===== config.mk =====
export PLATFORM = asap7
export DESIGN_NAME = snn_presentation_sequencer_flat
export DESIGN_NICKNAME = d
export VERILOG_FILES = /design/src/rtl/snn_presentation_sequencer_if.sv /design/src/rtl/snn_presentation_sequencer.sv /design/src/flat_wrapper.sv
export SDC_FILE = /design/constraint.sdc
export NUM_CORES = 2
export LEC_CHECK = 0
export BUFFER_PORTS_ARGS = -buffer_cell BUFx2_ASAP7_75t_R
export CAP_MARGIN = 20
export CORE_MARGIN = 1
export CORE_UTILIZATION = 45
export CORNER = BC
export DETAILED_ROUTE_END_ITERATION = 10
export GPL_TIMING_DRIVEN = 1
export PLACE_DENSITY = 0.75
export RECOVER_POWER = 50
export SETUP_SLACK_MARGIN = 40.0
export SKIP_LAST_GASP = 1
export SYNTH_ARGS = -nofsm -noshare
export SYNTH_HDL_FRONTEND = slang
export SYNTH_SLANG_ARGS = --single-unit

===== constraint.sdc =====
# times in ps, capacitances in fF
create_clock -name clk -period 1150 [get_ports clk]
set_clock_uncertainty 5 [all_clocks]
set_input_delay 345 -clock clk [delete_from_list [all_inputs] [get_ports clk]]
set_output_delay 345 -clock clk [all_outputs]
set_load 5 [all_outputs]

===== src/rtl/snn_presentation_sequencer_if.sv =====
// rtl/snn_presentation_sequencer_if.sv - harness/core signal bundle for the SNN presentation sequencer
interface snn_presentation_sequencer_if #(
    parameter int NUM_NEURONS = 100
);
    localparam int IDX_W = (NUM_NEURONS > 1) ? $clog2(NUM_NEURONS) : 1;

    logic                   start;
    logic [31:0]            present_cycles;
    logic [31:0]            rest_cycles;
    logic [15:0]            min_spikes;
    logic                   image_ack;
    logic [NUM_NEURONS-1:0] exc_spikes;
    logic                   image_req;
    logic                   net_reset;
    logic                   generator_enable;
    logic                   neuron_en;
    logic                   busy;
    logic                   done;
    logic                   winner_valid;
    logic [IDX_W-1:0]       winner_idx;
    logic [15:0]            total_spikes;
    logic [2:0]             intensity_boost;

    modport master (
        output start, present_cycles, rest_cycles, min_spikes, image_ack, exc_spikes,
        input  image_req, net_reset, generator_enable, neuron_en, busy, done,
               winner_valid, winner_idx, total_spikes, intensity_boost
    );

    modport slave (
        input  start, present_cycles, rest_cycles, min_spikes, image_ack, exc_spikes,
        output image_req, net_reset, generator_enable, neuron_en, busy, done,
               winner_valid, winner_idx, total_spikes, intensity_boost
    );
endinterface


===== src/rtl/snn_presentation_sequencer.sv =====
// rtl/snn_presentation_sequencer.sv - per-image load/reset/present/argmax/rest sequencer; optional retry via SNN_SEQ_RETRY_EN
module snn_presentation_sequencer #(
    parameter int NUM_NEURONS = 100,
    parameter int CNT_WIDTH   = 8,
    parameter int MAX_RETRY   = 4
) (
    input  logic                         clk,
    input  logic                         reset_n,
    snn_presentation_sequencer_if.slave  bus
);
    localparam int IDX_W = (NUM_NEURONS > 1) ? $clog2(NUM_NEURONS) : 1;
    localparam int POP_W = $clog2(NUM_NEURONS + 1);
    localparam logic [CNT_WIDTH-1:0] CNT_MAX  = '1;
    localparam logic [IDX_W-1:0]     LAST_IDX = IDX_W'(NUM_NEURONS - 1);

    typedef enum logic [2:0] {
        S_IDLE, S_LOAD, S_NET_RST, S_PRESENT, S_EVAL, S_REST, S_DONE
    } state_t;

    state_t state, state_d;

    logic [31:0]          p_len, r_len, cyc;
    logic [CNT_WIDTH-1:0] cnt [NUM_NEURONS];
    logic [IDX_W-1:0]     scan_idx, best_idx;
    logic [CNT_WIDTH-1:0] best_cnt, scan_cnt;
    logic [POP_W-1:0]     pop;
    logic [16:0]          total_sum;
    logic [15:0]          total_q;
    logic                 retry_take, retry_pend;

    logic                 image_req_q, net_reset_q, gen_en_q, neuron_en_q;
    logic                 busy_q, done_q, winner_valid_q;
    logic [IDX_W-1:0]     winner_idx_q;

    always_comb begin
        pop = '0;
        for (int i = 0; i < NUM_NEURONS; i++) begin
            pop = pop + POP_W'(bus.exc_spikes[i]);
        end
    end

    assign total_sum = {1'b0, total_q} + 17'(pop);
    assign scan_cnt  = cnt[scan_idx];

`ifdef SNN_SEQ_RETRY_EN
    localparam int RETRY_W = $clog2(MAX_RETRY + 1);

    logic [15:0]        min_q;
    logic [RETRY_W-1:0] retry_cnt;
    logic [2:0]         boost_q;

    // Decision uses the final presentation total, evaluated in the last scan cycle.
    assign retry_take = (total_q < min_q) && (retry_cnt < RETRY_W'(MAX_RETRY));

    always_ff @(posedge clk or negedge reset_n) begin
        if (!reset_n) begin
            min_q     <= '0;
            retry_cnt <= '0;
            boost_q   <= '0;
        end else if (state == S_IDLE && bus.start) begin
            min_q     <= bus.min_spikes;
            retry_cnt <= '0;
            boost_q   <= '0;
        end else if (state == S_EVAL && scan_idx == LAST_IDX && retry_take) begin
            retry_cnt <= retry_cnt + RETRY_W'(1);
            boost_q   <= boost_q + 3'd1;
        end
    end

    assign bus.intensity_boost = boost_q;
`else
    assign retry_take          = 1'b0;
    assign bus.intensity_boost = 3'd0;
`endif

    always_comb begin
        state_d = state;
        case (state)
            S_IDLE:    if (bus.start) state_d = S_LOAD;
            S_LOAD:    if (bus.image_ack) state_d = S_NET_RST;
            S_NET_RST: state_d = S_PRESENT;
            S_PRESENT: if (cyc >= p_len) state_d = S_EVAL;
            S_EVAL: begin
                if (scan_idx == LAST_IDX) begin
                    if (r_len != 32'd0)  state_d = S_REST;
                    else if (retry_take) state_d = S_NET_RST;
                    else                 state_d = S_DONE;
                end
            end
            S_REST:    if (cyc >= r_len) state_d = retry_pend ? S_NET_RST : S_DONE;
            S_DONE:    state_d = S_IDLE;
            default:   state_d = S_IDLE;
        endcase
    end

    // Outputs are decoded from the next state so they switch on the entry edge.
    always_ff @(posedge clk or negedge reset_n) begin
        if (!reset_n) begin
            state          <= S_IDLE;
            p_len          <= '0;
            r_len          <= '0;
            cyc            <= '0;
            scan_idx       <= '0;
            best_idx       <= '0;
            best_cnt       <= '0;
            total_q        <= '0;
            retry_pend     <= 1'b0;
            image_req_q    <= 1'b0;
            net_reset_q    <= 1'b0;
            gen_en_q       <= 1'b0;
            neuron_en_q    <= 1'b0;
            busy_q         <= 1'b0;
            done_q         <= 1'b0;
            winner_valid_q <= 1'b0;
            winner_idx_q   <= '0;
        end else begin
            state       <= state_d;
            image_req_q <= (state_d == S_LOAD);
            net_reset_q <= (state_d == S_NET_RST);
            gen_en_q    <= (state_d == S_PRESENT);
            neuron_en_q <= (state_d == S_PRESENT) || (state_d == S_REST);
            busy_q      <= (state_d != S_IDLE);
            done_q      <= (state_d == S_DONE);
            cyc         <= (state_d != state) ? 32'd1 : cyc + 32'd1;

            case (state)
                S_IDLE: begin
                    if (bus.start) begin
                        p_len          <= bus.present_cycles;
                        r_len          <= bus.rest_cycles;
                        winner_valid_q <= 1'b0;
                    end
                end
                S_NET_RST: begin
                    total_q    <= '0;
                    scan_idx   <= '0;
                    best_idx   <= '0;
                    best_cnt   <= '0;
                    retry_pend <= 1'b0;
                end
                S_PRESENT: begin
                    total_q <= total_sum[16] ? 16'hFFFF : total_sum[15:0];
                end
                S_EVAL: begin
                    if (scan_cnt > best_cnt) begin
                        best_cnt <= scan_cnt;
                        best_idx <= scan_idx;
                    end
                    if (scan_idx == LAST_IDX) retry_pend <= retry_take;
                    else                      scan_idx   <= scan_idx + IDX_W'(1);
                end
                default: ;
            endcase

            // With R=0 DONE follows EVAL directly, so fold in the last scanned counter here.
            if (state_d == S_DONE) begin
                winner_valid_q <= 1'b1;
                winner_idx_q   <= (state == S_EVAL && scan_cnt > best_cnt) ? scan_idx : best_idx;
            end
        end
    end

    always_ff @(posedge clk or negedge reset_n) begin
        if (!reset_n) begin
            for (int i = 0; i < NUM_NEURONS; i++) cnt[i] <= '0;
        end else if (state == S_NET_RST) begin
            for (int i = 0; i < NUM_NEURONS; i++) cnt[i] <= '0;
        end else if (state == S_PRESENT) begin
            for (int i = 0; i < NUM_NEURONS; i++) begin
                if (bus.exc_spikes[i] && cnt[i] != CNT_MAX) cnt[i] <= cnt[i] + CNT_WIDTH'(1);
            end
        end
    end

    assign bus.image_req        = image_req_q;
    assign bus.net_reset        = net_reset_q;
    assign bus.generator_enable = gen_en_q;
    assign bus.neuron_en        = neuron_en_q;
    assign bus.busy             = busy_q;
    assign bus.done             = done_q;
    assign bus.winner_valid     = winner_valid_q;
    assign bus.winner_idx       = winner_idx_q;
    assign bus.total_spikes     = total_q;
endmodule


===== src/flat_wrapper.sv =====
// flat-port wrapper written by rule: the top's interface ports become plain ports
module snn_presentation_sequencer_flat 
#(
    parameter int NUM_NEURONS = 100,
    parameter int CNT_WIDTH   = 8,
    parameter int MAX_RETRY   = 4
)
  (clk, reset_n, bus_start, bus_present_cycles, bus_rest_cycles, bus_min_spikes, bus_image_ack, bus_exc_spikes, bus_image_req, bus_net_reset, bus_generator_enable, bus_neuron_en, bus_busy, bus_done, bus_winner_valid, bus_winner_idx, bus_total_spikes, bus_intensity_boost);
  snn_presentation_sequencer_if #(.NUM_NEURONS(NUM_NEURONS)) bus_i ();
  input  logic clk;
  input  logic reset_n;
  input wire logic [$bits(bus_i.start)-1:0] bus_start;
  input wire logic [$bits(bus_i.present_cycles)-1:0] bus_present_cycles;
  input wire logic [$bits(bus_i.rest_cycles)-1:0] bus_rest_cycles;
  input wire logic [$bits(bus_i.min_spikes)-1:0] bus_min_spikes;
  input wire logic [$bits(bus_i.image_ack)-1:0] bus_image_ack;
  input wire logic [$bits(bus_i.exc_spikes)-1:0] bus_exc_spikes;
  output wire logic [$bits(bus_i.image_req)-1:0] bus_image_req;
  output wire logic [$bits(bus_i.net_reset)-1:0] bus_net_reset;
  output wire logic [$bits(bus_i.generator_enable)-1:0] bus_generator_enable;
  output wire logic [$bits(bus_i.neuron_en)-1:0] bus_neuron_en;
  output wire logic [$bits(bus_i.busy)-1:0] bus_busy;
  output wire logic [$bits(bus_i.done)-1:0] bus_done;
  output wire logic [$bits(bus_i.winner_valid)-1:0] bus_winner_valid;
  output wire logic [$bits(bus_i.winner_idx)-1:0] bus_winner_idx;
  output wire logic [$bits(bus_i.total_spikes)-1:0] bus_total_spikes;
  output wire logic [$bits(bus_i.intensity_boost)-1:0] bus_intensity_boost;
  assign bus_i.start = bus_start;
  assign bus_i.present_cycles = bus_present_cycles;
  assign bus_i.rest_cycles = bus_rest_cycles;
  assign bus_i.min_spikes = bus_min_spikes;
  assign bus_i.image_ack = bus_image_ack;
  assign bus_i.exc_spikes = bus_exc_spikes;
  assign bus_image_req = bus_i.image_req;
  assign bus_net_reset = bus_i.net_reset;
  assign bus_generator_enable = bus_i.generator_enable;
  assign bus_neuron_en = bus_i.neuron_en;
  assign bus_busy = bus_i.busy;
  assign bus_done = bus_i.done;
  assign bus_winner_valid = bus_i.winner_valid;
  assign bus_winner_idx = bus_i.winner_idx;
  assign bus_total_spikes = bus_i.total_spikes;
  assign bus_intensity_boost = bus_i.intensity_boost;
  snn_presentation_sequencer #(.NUM_NEURONS(NUM_NEURONS), .CNT_WIDTH(CNT_WIDTH), .MAX_RETRY(MAX_RETRY)) u_core (.clk(clk), .reset_n(reset_n), .bus(bus_i));
endmodule

==> results.cfg <==
[status]
run_status = complete, but fails checks
violations = slew limit

[timing]
final.setup.worst_slack_ps = 6.55
setup-tns-final_ps = 0
setup_viol = 0
period_minus_slack_ps = 1143
worst-slew-pin-transition_ps = 467
max-slew-margin-rel = -0.460
timing.final.max_slew_violations = 284
fmax_mhz = 875
rsz0062_at_grt = true
finalHoldViolations = 0
post-route-period-util = 0.994

[floorplan]
die-height_um = 45.4
num_rows = 160
design.die.area_sq_mm = 0.00207
core_area_sq_mm = 0.00188
start_util = 0.453
io_pins = 217
die_width_um = 45.4

[synth]
post-synth-top-area-cell = DFFASRHQNx1
synth-seq-area-share = 0.424
synth_top_area_frac = 0.424
synth_most_common_cell = DFFASRHQNx1
post_synth.cell_area_avg_sq_um = 0.138
ys_seq_elements = 951
yosysUniqueCellTypes = 44
synth.top_cells.by_area = DFFASRHQNx1, NAND2x1, OR3x1
async_flop_share = 1.00
synth.top_cells.by_count = DFFASRHQNx1, INVx1, NAND2x1
syn_inst = 6152
yosys_warnings = 1
yosys_most_used_dff = DFFASRHQNx1
syn_area_sq_um = 849

[clock_tree]
htree_num_levels = 2
ctsRootBufferMaster = BUFx16f
cts-root-to-sink-buffers = 3
clkSinkCount = 951
clkLatencyLatePin_ps = 81
cts_tree = built
cts_buffers = 52
cts.reportedPaths.clkPinSlew_ps = 12
cts_hold_repair.buffers = 0

[grt]
grt.total_usage = 0.120
first_global_vias = 54929
grt_overflow_total = 0
grt_first_pass_wirelength_um = 31400
largest_net_degree_at_the_start_of_global_routing = 150

[worst_setup_path]
timing.critical_path.fanout_max = 4
critical-path-max-stage-delay_ps = 62
crit_path_start_kind = input port
timing.critical_path.arrival_ps = 1198
path_class = in2reg
timing.critical_path.to_type = flop
path_common_cell = FAx1
critPathSlowestCell = FAx1
required_ps = 1204

[route]
drt_wl_total_um = 21200
drcViolationCount = 0
detail_route.first_pass.iterations = 5
vias = 62836
antenna_left = 0
detail_route.iter0.violations = 2024
route.layer.m2.wl_um = 6840
wl_m3_um = 10600
routed_wire_length_per_instance_um = 2.79
post_detailed_route_via_to_cell_ratio = 8.26
m4_length_um = 3190

[placement]
placement.io_buffers = 197
place_worst_setup_slack_ps = -78.0
gpl.final_weighted_congestion = 0.605
detailedPlacementHpwl_um = 15000

[power]
vdd_drop_max_mv = 29.6
leakage_nw = 535
p_per_area_mw_per_mm2 = 12100

[final_layout]
areaGrowthSynthToFinish_pct = 10.1
layout.nets = 7437
final_layout_size_suffix_gt1_frac = 0.250
n_antenna_cell = 0

[run]
max_cap_violations = 0

[min_path]
holdCritPathClass = reg2reg
layout by cell type (no fill, tap or decap), types with 242 or more instances in the layout:
master,n
AND2x2,402
AND3x1,475
AO21x1,312
DFFASRHQNx1,951
INVx1,613
NAND2x1,574
OA211x2,385
OAI21x1,242
OR3x1,522
OR4x1,243
TIEHIx1,951
flip-flops by register name, indices dropped and copies added, names as in the netlist, 3 cells and up:
name / flops
u_core.cnt: 800
u_core.p_len: 32
u_core.best_idx: 7
u_core.bus.winner_idx: 7
u_core.r_len: 32
u_core.scan_idx: 7
u_core.best_cnt: 8
u_core.cyc: 32
u_core.state: 3
u_core.bus.total_spikes: 16
power by group:
group | internal [mW] | switching [mW]
combinational | 4.62 | 2.99
sequential | 1.87 | 0.650
clock | 0.689 | 0.468
metrics by stage:
stage / utilization / power (mW) / instances / cell area [sq um] / hold WS (ps)
global placement: 0.483 / 9.66 / 7494 / 905 / 33.1
CTS: 0.499 / 11.1 / 7599 / 935 / 33.5
global route: 0.499 / 11.5 / 7604 / 935 / 33.8
floorplan: - / 9.00 / 7104 / 891 / 31.9
detailed placement: 0.483 / 9.76 / 7494 / 905 / 33.2
finish: 0.499 / 11.3 / 7604 / 935 / 33.1
final cells by class:
| class | instances | area (sq um) |
|---|---|---|
| Tie cell | 954 | 41.7 |
| Clock buffer | 82 | 26.4 |
| Multi-Input combinational cell | 4259 | 439 |
| Sequential cell | 951 | 361 |
| Tap cell | 401 | 11.7 |
| Fill cell | 9063 | 940 |
| Inverter | 623 | 27.5 |
| Clock inverter | 11 | 2.17 |
| Timing Repair Buffer | 323 | 26.7 |
layer usage:
layer | track usage | up-vias | part of all wire
M7 | 0 | - | 0
M4 | 0.0338 | 339 | 0.15
M6 | 0 | 0 | 0
M3 | 0.247 | 5104 | 0.50
M1 | - | 21978 | -
M5 | 0.0208 | 2 | 0.025
M2 | 0.284 | 35413 | 0.32
worst max-delay path: cells and delay by family:
kind	cells	cell delay (ps)
AOI/OAI and AO/OA	1	11
adders and majority gates	17	584
and+or+nand+nor	2	53
buffers and inverters	13	195
cell families after synthesis:
group / count (synthesis) / share of synthesized area
other: 2 / 0.000103
buffers and inverters: 940 / 0.0593
xor gates and xnor gates: 232 / 0.0438
AOI/OAI and AO/OA: 1243 / 0.164
DFF: 951 / 0.424
adders and majority gates: 119 / 0.0260
and+or+nand+nor: 2665 / 0.282
what timing repair did:
| action | in CTS | in global routing |
|---|---|---|
| resized for setup | 31 | 0 |
| gates cloned | 1 | 0 |
| setup buffers | 11 | 3 |
| setup endpoints to repair | 16 | 16 |
| pin swaps | 26 | 0 |
| hold endpoints to repair | 0 | 0 |
path summary, 6_finish.rpt:
check                                         start                           to  slack [ps]  depth (start not counted)
hold reg to reg            u_core.bus.winner_idx[1]     u_core.bus.winner_idx[1]          33                          1
setup / recovery                 bus_exc_spikes[84]  u_core.bus.total_spikes[15]           7                         33
setup reg to reg                 u_core.scan_idx[0]           u_core.best_cnt[2]         361                         12
max in group asynchronous                   reset_n              u_core.cnt[211]         527                          4
hold / removal             u_core.bus.winner_idx[1]     u_core.bus.winner_idx[1]          33                          1
min in group asynchronous                   reset_n               u_core.cyc[10]         311                          1
No activity file was read; power rests on OpenSTA's default activity.
